[src/rtl/sd_init_sequencer.sv]
// SPI-mode SD card power-up sequencer: CMD0, CMD8, then CMD55/ACMD41 until ready, driving sd_controller.
// Optional per-command response watchdog enabled with `define SD_INIT_WATCHDOG_EN (err_code 5 on timeout).
module sd_init_sequencer #(
  parameter int POWERUP_CYCLES = 64,
  parameter int CMD0_RETRIES   = 8,
  parameter int ACMD41_RETRIES = 1000,
  parameter int CMD_TIMEOUT    = 4096
) (
  input  logic        clk,
  input  logic        rst,
  input  logic        init_start,
  output logic        init_busy,
  output logic        init_done,
  output logic        init_error,
  output logic [2:0]  err_code,
  output logic        card_v2,
  output logic [5:0]  sd_cmd,
  output logic [31:0] sd_arg,
  output logic [6:0]  sd_crc,
  output logic [2:0]  sd_nresponse,
  output logic        sd_start,
  input  logic        sd_done,
  input  logic [7:0]  R1
);
  localparam int PW_W  = $clog2(POWERUP_CYCLES + 1);
  localparam int C0_W  = $clog2(CMD0_RETRIES + 1);
  localparam int A41_W = $clog2(ACMD41_RETRIES + 1);
  localparam logic [PW_W-1:0]  PW_LAST = PW_W'(POWERUP_CYCLES - 1);
  localparam logic [C0_W-1:0]  C0_MAX  = C0_W'(CMD0_RETRIES);
  localparam logic [A41_W-1:0] A41_MAX = A41_W'(ACMD41_RETRIES);

  typedef enum logic [2:0] {
    S_IDLE, S_PWRUP, S_ISSUE, S_WAIT, S_EVAL, S_DONE, S_ERROR
  } state_t;

  typedef enum logic [1:0] {
    C_CMD0, C_CMD8, C_CMD55, C_ACMD41
  } sel_t;

  state_t           state_q, state_d;
  sel_t             sel_q, sel_d;
  logic [PW_W-1:0]  pw_cnt_q, pw_cnt_d;
  logic [C0_W-1:0]  c0_cnt_q, c0_cnt_d, c0_inc;
  logic [A41_W-1:0] a41_cnt_q, a41_cnt_d, a41_inc;
  logic [7:0]       r1_q, r1_d;
  logic             init_busy_q, init_busy_d;
  logic             init_done_q, init_done_d;
  logic             init_error_q, init_error_d;
  logic [2:0]       err_code_q, err_code_d;
  logic             card_v2_q, card_v2_d;
  logic [5:0]       sd_cmd_q, sd_cmd_d;
  logic [31:0]      sd_arg_q, sd_arg_d;
  logic [6:0]       sd_crc_q, sd_crc_d;
  logic [2:0]       sd_nresp_q, sd_nresp_d;
  logic             sd_start_q, sd_start_d;
`ifdef SD_INIT_WATCHDOG_EN
  localparam int WD_W = $clog2(CMD_TIMEOUT + 1);
  localparam logic [WD_W-1:0] WD_LAST = WD_W'(CMD_TIMEOUT - 1);
  logic [WD_W-1:0]  wd_cnt_q, wd_cnt_d;
`endif

  always_comb begin
    state_d      = state_q;
    sel_d        = sel_q;
    pw_cnt_d     = pw_cnt_q;
    c0_cnt_d     = c0_cnt_q;
    a41_cnt_d    = a41_cnt_q;
    r1_d         = r1_q;
    init_done_d  = init_done_q;
    init_error_d = init_error_q;
    err_code_d   = err_code_q;
    card_v2_d    = card_v2_q;
    sd_cmd_d     = sd_cmd_q;
    sd_arg_d     = sd_arg_q;
    sd_crc_d     = sd_crc_q;
    sd_nresp_d   = sd_nresp_q;
    c0_inc       = (c0_cnt_q == C0_MAX) ? c0_cnt_q : c0_cnt_q + 1'b1;
    a41_inc      = (a41_cnt_q == A41_MAX) ? a41_cnt_q : a41_cnt_q + 1'b1;
`ifdef SD_INIT_WATCHDOG_EN
    wd_cnt_d     = wd_cnt_q;
`endif

    case (state_q)
      S_IDLE, S_DONE, S_ERROR: begin
        // A new run from DONE/ERROR wipes the previous result before power-up.
        if (init_start || state_q == S_IDLE) begin
          init_done_d  = 1'b0;
          init_error_d = 1'b0;
          err_code_d   = 3'd0;
          card_v2_d    = 1'b0;
          c0_cnt_d     = '0;
          a41_cnt_d    = '0;
        end
        if (init_start) begin
          state_d  = S_PWRUP;
          pw_cnt_d = '0;
        end
      end
      S_PWRUP: begin
        if (pw_cnt_q == PW_LAST) begin
          state_d = S_ISSUE;
          sel_d   = C_CMD0;
        end else begin
          pw_cnt_d = pw_cnt_q + 1'b1;
        end
      end
      S_ISSUE: begin
        state_d = S_WAIT;
`ifdef SD_INIT_WATCHDOG_EN
        wd_cnt_d = '0;
`endif
      end
      S_WAIT: begin
        if (sd_done) begin
          r1_d    = R1;
          state_d = S_EVAL;
        end
`ifdef SD_INIT_WATCHDOG_EN
        else if (wd_cnt_q == WD_LAST) begin
          state_d      = S_ERROR;
          init_error_d = 1'b1;
          err_code_d   = 3'd5;
        end else begin
          wd_cnt_d = wd_cnt_q + 1'b1;
        end
`endif
      end
      S_EVAL: begin
        state_d = S_ISSUE;
        case (sel_q)
          C_CMD0: begin
            if (r1_q == 8'h01) begin
              sel_d = C_CMD8;
            end else begin
              c0_cnt_d = c0_inc;
              if (c0_inc == C0_MAX) begin
                state_d      = S_ERROR;
                init_error_d = 1'b1;
                err_code_d   = 3'd1;
              end
            end
          end
          C_CMD8: begin
            if (r1_q == 8'h01 || r1_q == 8'h05) begin
              card_v2_d = (r1_q == 8'h01);
              sel_d     = C_CMD55;
            end else begin
              state_d      = S_ERROR;
              init_error_d = 1'b1;
              err_code_d   = 3'd2;
            end
          end
          C_CMD55: begin
            if (r1_q == 8'h00 || r1_q == 8'h01) begin
              sel_d = C_ACMD41;
            end else begin
              state_d      = S_ERROR;
              init_error_d = 1'b1;
              err_code_d   = 3'd4;
            end
          end
          default: begin
            if (r1_q == 8'h00) begin
              state_d     = S_DONE;
              init_done_d = 1'b1;
            end else if (r1_q == 8'h01) begin
              a41_cnt_d = a41_inc;
              sel_d     = C_CMD55;
              if (a41_inc == A41_MAX) begin
                state_d      = S_ERROR;
                init_error_d = 1'b1;
                err_code_d   = 3'd3;
              end
            end else begin
              state_d      = S_ERROR;
              init_error_d = 1'b1;
              err_code_d   = 3'd4;
            end
          end
        endcase
      end
      default: state_d = S_IDLE;
    endcase

    // Command fields are latched on entry to ISSUE and stay put through WAIT.
    if (state_d == S_ISSUE) begin
      case (sel_d)
        C_CMD0: begin
          sd_cmd_d = 6'd0;  sd_arg_d = 32'h0;        sd_crc_d = 7'h4A; sd_nresp_d = 3'd0;
        end
        C_CMD8: begin
          sd_cmd_d = 6'd8;  sd_arg_d = 32'h000001AA; sd_crc_d = 7'h43; sd_nresp_d = 3'd4;
        end
        C_CMD55: begin
          sd_cmd_d = 6'd55; sd_arg_d = 32'h0;        sd_crc_d = 7'h32; sd_nresp_d = 3'd0;
        end
        default: begin
          sd_cmd_d   = 6'd41;
          sd_arg_d   = card_v2_d ? 32'h40000000 : 32'h0;
          sd_crc_d   = card_v2_d ? 7'h3B : 7'h72;
          sd_nresp_d = 3'd0;
        end
      endcase
    end

    sd_start_d  = (state_d == S_ISSUE);
    init_busy_d = (state_d == S_PWRUP) || (state_d == S_ISSUE) ||
                  (state_d == S_WAIT)  || (state_d == S_EVAL);
  end

  always_ff @(posedge clk) begin
    if (rst) begin
      state_q      <= S_IDLE;
      sel_q        <= C_CMD0;
      pw_cnt_q     <= '0;
      c0_cnt_q     <= '0;
      a41_cnt_q    <= '0;
      r1_q         <= 8'h0;
      init_busy_q  <= 1'b0;
      init_done_q  <= 1'b0;
      init_error_q <= 1'b0;
      err_code_q   <= 3'd0;
      card_v2_q    <= 1'b0;
      sd_cmd_q     <= 6'd0;
      sd_arg_q     <= 32'h0;
      sd_crc_q     <= 7'h0;
      sd_nresp_q   <= 3'd0;
      sd_start_q   <= 1'b0;
`ifdef SD_INIT_WATCHDOG_EN
      wd_cnt_q     <= '0;
`endif
    end else begin
      state_q      <= state_d;
      sel_q        <= sel_d;
      pw_cnt_q     <= pw_cnt_d;
      c0_cnt_q     <= c0_cnt_d;
      a41_cnt_q    <= a41_cnt_d;
      r1_q         <= r1_d;
      init_busy_q  <= init_busy_d;
      init_done_q  <= init_done_d;
      init_error_q <= init_error_d;
      err_code_q   <= err_code_d;
      card_v2_q    <= card_v2_d;
      sd_cmd_q     <= sd_cmd_d;
      sd_arg_q     <= sd_arg_d;
      sd_crc_q     <= sd_crc_d;
      sd_nresp_q   <= sd_nresp_d;
      sd_start_q   <= sd_start_d;
`ifdef SD_INIT_WATCHDOG_EN
      wd_cnt_q     <= wd_cnt_d;
`endif
    end
  end

  assign init_busy    = init_busy_q;
  assign init_done    = init_done_q;
  assign init_error   = init_error_q;
  assign err_code     = err_code_q;
  assign card_v2      = card_v2_q;
  assign sd_cmd       = sd_cmd_q;
  assign sd_arg       = sd_arg_q;
  assign sd_crc       = sd_crc_q;
  assign sd_nresponse = sd_nresp_q;
  assign sd_start     = sd_start_q;

endmodule

[config.mk]
export PLATFORM = ihp-sg13g2
export DESIGN_NAME = sd_init_sequencer
export DESIGN_NICKNAME = d
export VERILOG_FILES = /design/src/rtl/sd_init_sequencer.sv
export SDC_FILE = /design/constraint.sdc
export NUM_CORES = 1
export LEC_CHECK = 0
export BUFFER_PORTS_ARGS = -buffer_cell sg13g2_buf_4
export CORE_UTILIZATION = 40
export DETAILED_ROUTE_END_ITERATION = 7
export GPL_TIMING_DRIVEN = 0
export REMOVE_ABC_BUFFERS = 1
export SYNTH_ARGS = -nofsm -noshare
export SYNTH_HDL_FRONTEND = slang
export SYNTH_SLANG_ARGS = --single-unit
[constraint.sdc]
create_clock -name clk -period 1.9 [get_ports clk]
set_input_delay 0.095 -clock clk [delete_from_list [all_inputs] [get_ports clk]]
set_output_delay 0.095 -clock clk [all_outputs]
set_load 0.01 [all_outputs]
==> results of run 1 <==
-- cells by family (layout without fill, tap and decap cells) --
| family | Yosys count | after routing | synth area share (%) |
|---|---|---|---|
| and+or+nand+nor | 180 | 180 | 29.00 |
| AOI/OAI and AO/OA | 85 | 85 | 14.66 |
| buffers and inverters | 77 | 99 | 10.93 |
| DFF | 51 | 51 | 43.88 |
| xor gates and xnor gates | 5 | 5 | 1.275 |
| other | 2 | 80 | 0.2549 |
-- state kept, by name, indices dropped and copies added, names as in the netlist --
| register | flops |
|---|---|
| init_error | 1 |
| state_q | 3 |
| card_v2 | 1 |
| init_done | 1 |
| sd_cmd | 3 |
| init_busy | 1 |
| sd_arg | 2 |
| r1_q | 8 |
| sd_crc | 4 |
| a41_cnt_q | 10 |
| sd_start | 1 |
| pw_cnt_q | 7 |
| c0_cnt_q | 4 |
| sel_q | 2 |
| err_code | 3 |
-- cell usage in the layout (no fill, tap or decap), drive strengths merged --
master       instances
buf                 76
dfrbpq              51
tiehi               51
a21oi               49
nand2               38
nor2                34
tielo               29
inv                 22
o21ai               19
nand3               18
nand2b              17
nand4               10
nor3                10
or2                 10
nor4                 9
nor2b                8
nand3b               7
and3                 7
a221oi               6
a21o                 6
a22oi                5
and2                 5
xnor2                5
or4                  3
or3                  3
and4                 1
dlygate4sd3          1
-- how the worst max path moves through the flow --
stage / startpoint / end / cells after the start
after floorplan: a41_cnt_q[1] / sd_cmd[0] / 7
after global routing: state_q[0] / sd_crc[3] / 10
after detailed placement: state_q[0] / sd_cmd[4] / 11
after global placement: a41_cnt_q[0] / sd_cmd[0] / 7
after CTS: state_q[2] / sd_crc[3] / 10
final: a41_cnt_q[0] / sd_crc[3] / 10
-- worst min-delay path: stages --
cell	delay (ns)
buf_4	0.06
nand2_1	0.03
a21oi_1	0.04
-- power by group --
group	switching, uW	internal, uW
Clock	243	183
Combinational	63.3	28.7
Sequential	2.48	1450
-- timing repair --
action / in CTS / in global routing
resized for setup: 1 / 8
hold buffers: 0 / 1
setup endpoints to repair: 8 / 15
setup buffers: 2 / 6
pin swaps: 0 / 4
endpoints found under the hold margin: 0 / 1
gates cloned: 0 / 0
-- area by class of cell --
cell class	instances	area, um^2	share of cell area [%]
Clock buffer	9	130.6	1.948
Clock inverter	5	27.22	0.4058
Inverter	17	92.53	1.380
Multi-Input combinational cell	270	2580	38.47
Sequential cell	51	2498	37.26
Tie cell	80	580.6	8.658
Timing Repair Buffer	68	796.5	11.88
-- metal layers --
metal	part of all wire (%)	wire length, um	GRT usage [%]
Metal3	45	4724	9.583
Metal4	2.3	247	0
Metal5	0	0	0
Metal2	53	5592	15.48
-- stage by stage --
step / worst slack, ns / hold WS, ns / util [%] / cell area (um^2)
after floorplan: 0.2377 / 0.1477 / - / 5730
after global placement: -0.2728 / 0.2661 / 45.03 / 6281
after detailed placement: -0.04262 / 0.2684 / 46.18 / 6441
after CTS: 0.009338 / 0.01119 / 47.44 / 6617
after global routing: 0.008249 / 0.0000007772 / 48.07 / 6706
final: 0.1822 / 0.02289 / 48.07 / 6706
==> impl_metrics.json, run 1 <==
{
  "r2r_slack_ns": 0.18,
  "grt_pass1_vias": 2720,
  "grt_setup_unrepaired": "no",
  "clock-root-buffer": "buf_4",
  "fp.dieH_um": 154.3,
  "tightest_slew_ns": 0.3987,
  "cts_num_sinks": 51,
  "timing.fmax_mhz": 582.1,
  "yosysWarningCount": 1,
  "synth-seq-cells": 51,
  "synth_cells": 400,
  "initial_utilization_pct": 40.82,
  "grt_overflow": 0,
  "final_cells": 500,
  "skew_ns": 0.008187,
  "clockBufferDepth": 2,
  "vias": 2761,
  "syn2layout_area_growth_pct": 17.78,
  "crit_path_end_kind": "flip-flop",
  "core-area_um2": 13950,
  "num_tap_cells": 0,
  "drcViolationCount": 0,
  "hold_depth": 3,
  "cts.htree.levels": 3,
  "dp.cells": 478,
  "avgSynthCellArea_um2": 14.23,
  "vias_per_cell": 5.522,
  "synth_top_flop_cell": "dfrbpq_1",
  "period_share_pct": 90.41,
  "setup-violations-final": 0,
  "drv_slew": 0,
  "worst_r2r_path_depth": 10,
  "crit_top_cell": "a221oi_1",
  "clkTransAtPathRegs_ns": 0.05,
  "tns_ns": 0,
  "cts_tree": "done",
  "final.fill_count": 863,
  "total_power_uw": 1971,
  "synth.yosys.seq_area_share_pct": 43.88,
  "dp_hpwl_um": 8252,
  "ys_top_cells_by_count": "51 x buf_1, 51 x dfrbpq_1, 49 x a21oi_1",
  "power.density_nw_per_um2": 294.0,
  "dr.pass1.iters": 4,
  "slew_headroom_pct": 84.10,
  "drive_gt1_share_pct": 13.20,
  "cts_inserted_buffers": 9,
  "gp_congestion": 0.4985,
  "die_x_um": 154.3,
  "hold_path_end": "r1_q[4]",
  "ant_nets": 0,
  "clock_latency_ns": 0.24,
  "grtUsageTotal_pct": 6.096,
  "min_period_ns": 1.718,
  "outcome": "finished clean",
  "nets": 509,
  "slowest_stage": "a221oi_1",
  "synthesis.area_um2": 5694,
  "worst-path-max-fanout": 8,
  "required_ns": 2.00,
  "drt-total-wl_um": 10570,
  "grt_pass1_wl_um": 16830,
  "yosysTopAreaCellShare_pct": 43.88,
  "routedWlPerCell_um": 21.13,
  "r2r-start": "a41_cnt_q[0]",
  "drv_fanout": 0,
  "grt_max_degree": 9,
  "io-pin-count": 68,
  "die_area_um2": 23810,
  "leakagePower_uw": 0.4722,
  "synthTopCellsByArea": "dfrbpq_1 44%, a21oi_1 7.8%, buf_1 6.5%",
  "antenna_found_initial": 0,
  "critPathTopFamily": "compound AO/OA/AOI/OAI gates",
  "drtIter0Drc": 214,
  "setup.worst_path.start_class": "flip-flop",
  "critPathBufInv": 3,
  "io_buffers": 38,
  "crit_path_cell_trace": "buf_1, and4_2, nand3b_1, a221oi_1, a221oi_1, nand3_1, buf_4, buf_2, nor2_1, a221oi_1",
  "finalHoldViolations": 0,
  "yosys.area.top_type": "dfrbpq_1",
  "maxCapViolCount": 0,
  "max_stage_delay_ns": 0.25,
  "synth_cell_type_count": 34,
  "n_antenna_cell": 0,
  "path_class": "flip-flop to flip-flop",
  "cp.arrival_ns": 1.82,
  "rows": 31,
  "hp-start": "R1[4]",
  "ir_drop_uv": 2736,
  "rr_endpoint": "sd_crc[3]",
  "hold_class": "input port to flip-flop"
}
Note: power is estimated with default switching activity, not from simulation.
==> run 2, diff against run 1 <==
Settings changed: CORE_MARGIN from default to 22.
Clock period 1.9 ns to 1.77 ns, I/O delays scaled along.
==> impl_metrics.json, run 2 (same netlist as run 1, synthesis figures left out) <==
{
  "outcome": "finished clean",
  "clockBufferDepth": 2,
  "grtUsagemetal2_pct": 14.64,
  "vias_per_cell": 5.502,
  "clkTransAtPathRegs_ns": 0.05,
  "use_metal4_pct": 0,
  "core-area_um2": 13950,
  "final.fill_count": 856,
  "drv_fanout": 0,
  "tightest_slew_ns": 0.4270,
  "dp_hpwl_um": 8621,
  "crit_path_end_kind": "flip-flop",
  "tns_ns": 0,
  "antenna_found_initial": 0,
  "wl_metal3_um": 4891,
  "initial_utilization_pct": 40.82,
  "required_ns": 1.85,
  "metal2_length_um": 5752,
  "syn2layout_area_growth_pct": 19.89,
  "cts_inserted_buffers": 9,
  "top_register": "a41_cnt_q",
  "postCtsHoldBufs": 0,
  "die_x_um": 163.3,
  "fp.dieH_um": 163.3,
  "setup.worst_path.start_class": "flip-flop",
  "cts.htree.levels": 3,
  "gp_congestion": 0.5333,
  "path_class": "flip-flop to flip-flop",
  "maxCapViolCount": 0,
  "metal4_length_um": 261,
  "critPathBufInv": 5,
  "mostFrequentLayoutCells": "51 x tiehi, 49 x a21oi_1, 49 x buf_4",
  "ir_drop_uv": 4234,
  "leakagePower_uw": 0.4680,
  "crit_top_cell": "buf_2",
  "rows": 31,
  "grt_pass1_vias": 2858,
  "n_antenna_cell": 0,
  "crit_path_cell_trace": "buf_2, inv_1, buf_2, nor3_2, nor2b_2, or4_1, nand3_1, buf_2, buf_4, a221oi_1",
  "skew_ns": 0.01052,
  "grtUsageTotal_pct": 5.750,
  "slowest_stage": "dfrbpq_1",
  "grt_overflow": 0,
  "timing.fmax_mhz": 613.0,
  "timing.hold.ws_ns": 0.02381,
  "drv_slew": 0,
  "period_share_pct": 92.16,
  "total_power_uw": 2108,
  "max_stage_delay_ns": 0.19,
  "drive_gt1_share_pct": 15.55,
  "setup-violations-final": 0,
  "utilization_pct": 48.93,
  "grt_max_degree": 9,
  "grt_setup_unrepaired": "yes",
  "reg_top3": "a41_cnt_q x10, r1_q x8, pw_cnt_q x7",
  "finalHoldViolations": 0,
  "top_usage_layer": "Metal2",
  "grt_pass1_wl_um": 17730,
  "routedWlPerCell_um": 21.47,
  "dr.pass1.iters": 4,
  "final_cells": 508,
  "power.density_nw_per_um2": 308.9,
  "grt_use_metal3_pct": 9.024,
  "nets": 517,
  "worst-path-max-fanout": 8,
  "num_tap_cells": 0,
  "cts_num_sinks": 51,
  "io_buffers": 38,
  "clock-root-buffer": "buf_4",
  "drcViolationCount": 0,
  "critPathTopFamily": "buffers and inverters",
  "drt-total-wl_um": 10910,
  "final_common_cell": "tiehi",
  "cts_tree": "done",
  "drtIter0Drc": 100,
  "die_area_um2": 26670,
  "vias": 2795,
  "hold_class": "input port to flip-flop",
  "dp.cells": 478,
  "largest_reg_flops": 10,
  "min_period_ns": 1.631,
  "slew_headroom_pct": 82.97,
  "io-pin-count": 68,
  "cp.arrival_ns": 1.71,
  "ant_nets": 0,
  "clock_latency_ns": 0.24
}
-- run 2: cell count changes in the layout (fill, tap and decap cells not counted), moves of 2 or more --
cell,delta
dfrbpq_2,+3
dfrbpq_1,-3
buf_2,+2
buf_8,+2
buf_1,+4
-- run 2: worst paths after layout --
kind	endpoint	startpoint	depth (start not counted)	slack, ns
hold reg to reg	pw_cnt_q[6]	pw_cnt_q[6]	1	0.29
setup reg to reg	sd_crc[6]	state_q[0]	10	0.14
hold / removal	r1_q[3]	R1[3]	3	0.02
setup / recovery	sd_crc[6]	state_q[0]	10	0.14
-- run 2: worst reg2reg max path, stage delays in order, from the launching register on --
cell      delay, ns
dfrbpq_1       0.19
buf_2          0.12
inv_1          0.10
buf_2          0.14
nor3_2         0.15
nor2b_2        0.16
or4_1          0.11
nand3_1        0.08
buf_2          0.13
buf_4          0.10
a221oi_1       0.18
-- run 2: stage by stage --
step                      worst slack (ns)  instance area, um^2
final                               0.1388                 6826
after global routing              -0.02384                 6826
after floorplan                     0.1077                 5730
after global placement             -0.3962                 6281
after detailed placement           -0.2474                 6441
after CTS                         0.005970                 6697
-- run 2: timing repair --
action,CTS,global route
pin swaps,5,9
setup buffers,6,11
resized for setup,14,13
hold endpoints to repair,0,0
setup endpoints to repair,10,12
-- run 2: report_power, final --
part | switching [uW] | internal (uW)
combinational | 68.5 | 28.8
clock | 254 | 196
sequential | 2.72 | 1560
total | 325 | 1780
-- run 2: layout make-up --
| class | instances | area [um^2] | area share, % |
|---|---|---|---|
| multi-input combinational | 270 | 2600 | 38.09 |
| sequential | 51 | 2504 | 36.68 |
| timing repair buffer | 76 | 889.1 | 13.02 |
| tie | 80 | 580.6 | 8.506 |
| clock buffer | 9 | 130.6 | 1.914 |
| inverter | 17 | 94.35 | 1.382 |
| clock inverter | 5 | 27.22 | 0.3987 |
-- run 2: per-layer routing --
| metal | part of all wire, % | vias to the layer above |
|---|---|---|
| Metal3 | 45 | 41 |
| Metal1 | - | 1506 |
| Metal4 | 2.4 | 0 |
| Metal5 | 0 | - |
| Metal2 | 53 | 1248 |
==> run 3, diff against run 2 <==
Settings changed: CORE_UTILIZATION 40 to 23.
==> impl_metrics.json, run 3 (same netlist as run 1, synthesis figures left out) <==
{
  "outcome": "finished clean",
  "tns_ns": 0,
  "clockBufferDepth": 2,
  "io_buffers": 38,
  "setup.worst_path.start_class": "flip-flop",
  "mostFrequentLayoutCells": "51 x tiehi, 47 x dfrbpq_1, 47 x buf_1",
  "power.density_nw_per_um2": 328.7,
  "cts_num_sinks": 51,
  "tightest_slew_ns": 0.4253,
  "dr.pass1.iters": 4,
  "metal4_length_um": 703,
  "io-pin-count": 68,
  "switchingPower_uw": 362.2,
  "slew_headroom_pct": 83.04,
  "routedWlPerCell_um": 23.37,
  "cts_tree": "done",
  "hold_class": "input port to flip-flop",
  "grt_pass1_wl_um": 18790,
  "wl_metal3_um": 5423,
  "n_antenna_cell": 0,
  "cts.htree.levels": 3,
  "leakagePower_uw": 1.102,
  "antenna_found_initial": 0,
  "reg_top3": "a41_cnt_q x10, r1_q x8, pw_cnt_q x7",
  "grt_max_degree": 9,
  "crit_path_cell_trace": "buf_8, nand4_1, o21ai_1, a221oi_1, buf_2, a221oi_1, buf_1, nand3_1, buf_4, buf_8, buf_16, nand2b_1, a21oi_2",
  "drtIter0Drc": 148,
  "dp_hpwl_um": 9364,
  "path_class": "flip-flop to flip-flop",
  "drive_gt1_share_pct": 15.56,
  "final.fill_count": 1656,
  "rows": 41,
  "timing.fmax_mhz": 568.4,
  "max_stage_delay_ns": 0.19,
  "grt_setup_unrepaired": "yes",
  "grt_overflow": 0,
  "drv_fanout": 0,
  "p_clk_share_pct": 28.8,
  "syn2layout_area_growth_pct": 25.05,
  "maxCapViolCount": 0,
  "drv_slew": 0,
  "gp_congestion": 0.5364,
  "required_ns": 1.82,
  "final_cells": 527,
  "final_common_cell": "tiehi",
  "swShare_pct": 15.48,
  "ir_drop_uv": 4259,
  "drt-total-wl_um": 12320,
  "crit_path_end_kind": "flip-flop",
  "clkTransAtPathRegs_ns": 0.03,
  "power.share.sequential_pct": 67.0,
  "ant_nets": 0,
  "die_x_um": 201.3,
  "slowest_stage": "dfrbpq_2",
  "intPower_uw": 1977,
  "vias_per_cell": 5.704,
  "skew_ns": 0.002778,
  "num_tap_cells": 0,
  "grtUsageTotal_pct": 4.091,
  "critPathTopFamily": "buffers and inverters",
  "initial_utilization_pct": 23.41,
  "clock-root-buffer": "buf_8",
  "grt_pass1_vias": 2917,
  "nets": 536,
  "top_layer_used": "Metal4",
  "pwr-share-comb_pct": 4.2,
  "drcViolationCount": 0,
  "largest_reg_flops": 10,
  "finalHoldViolations": 0,
  "die_area_um2": 40540,
  "min_period_ns": 1.759,
  "critPathBufInv": 6,
  "core-area_um2": 24330,
  "clock_latency_ns": 0.17,
  "metal2_length_um": 6188,
  "period_share_pct": 99.40,
  "cp.arrival_ns": 1.81,
  "fp.dieH_um": 201.3,
  "setup-violations-final": 0,
  "vias": 3006,
  "cts_inserted_buffers": 9,
  "worst-path-max-fanout": 8,
  "top_register": "a41_cnt_q",
  "dp.cells": 477
}
[run 3: final timing paths]
check / from / end / slack (ns) / cells after the start
setup / recovery: a41_cnt_q[1] / sd_crc[0] / 0.01 / 13
hold / removal: R1[4] / r1_q[4] / 0.09 / 3
setup reg to reg: a41_cnt_q[1] / sd_crc[0] / 0.01 / 13
hold reg to reg: sd_crc[1] / sd_crc[1] / 0.29 / 2
[run 3: cell type report]
class | count | area [um^2] | area share, %
clock buffer | 9 | 212.3 | 2.982
clock inverter | 5 | 27.22 | 0.3823
inverter | 17 | 92.53 | 1.300
multi-input combinational | 270 | 2627 | 36.90
sequential | 51 | 2506 | 35.19
tie | 80 | 580.6 | 8.155
timing repair buffer | 95 | 1074 | 15.09
[run 3: worst register-to-register path, delay by kind of cell, from the launching register on]
kind	cells	stage delay (ns)
AO/OA/AOI/OAI	4	0.53
buffers and inverters	6	0.59
flip-flops	1	0.19
AND/OR/NAND/NOR	3	0.33
[run 3: power by group through the flow]
stage | sequential, uW | clock (uW) | combinational, uW
floorplan | 1580 | 0 | 48.8
global placement | 1580 | 0 | 82.2
detailed placement | 1580 | 0 | 91.7
CTS | 1570 | 693 | 93.4
global route | 1570 | 732 | 112
finish | 1570 | 673 | 99.4
[run 3: per-layer routing]
layer	track usage [%]	vias to the layer above
Metal1	-	1552
Metal2	10.01	1337
Metal3	6.549	117
Metal4	0.2119	0
Metal5	0	-
[run 3: repair_timing]
action                     4_1_cts  5_1_grt
pin swaps                        4       13
setup buffers                   26       17
setup endpoints to repair       12       19
cloned                           0        0
resized for setup               15       21
hold buffers                     0        0
[run 3: metrics by stage]
stage | power [uW] | instance area [um^2] | setup slack [ns] | utilization, % | hold slack [ns]
final | 2340 | 7120 | 0.01069 | 29.27 | 0.08565
after global routing | 2411 | 7120 | -0.08312 | 29.27 | 0.07122
after CTS | 2353 | 6931 | 0.0009400 | 28.49 | 0.06773
after detailed placement | 1675 | 6434 | -0.2921 | 26.45 | 0.2643
after global placement | 1667 | 6281 | -0.4130 | 25.82 | 0.2609
after floorplan | 1633 | 5730 | 0.1077 | - | 0.1412
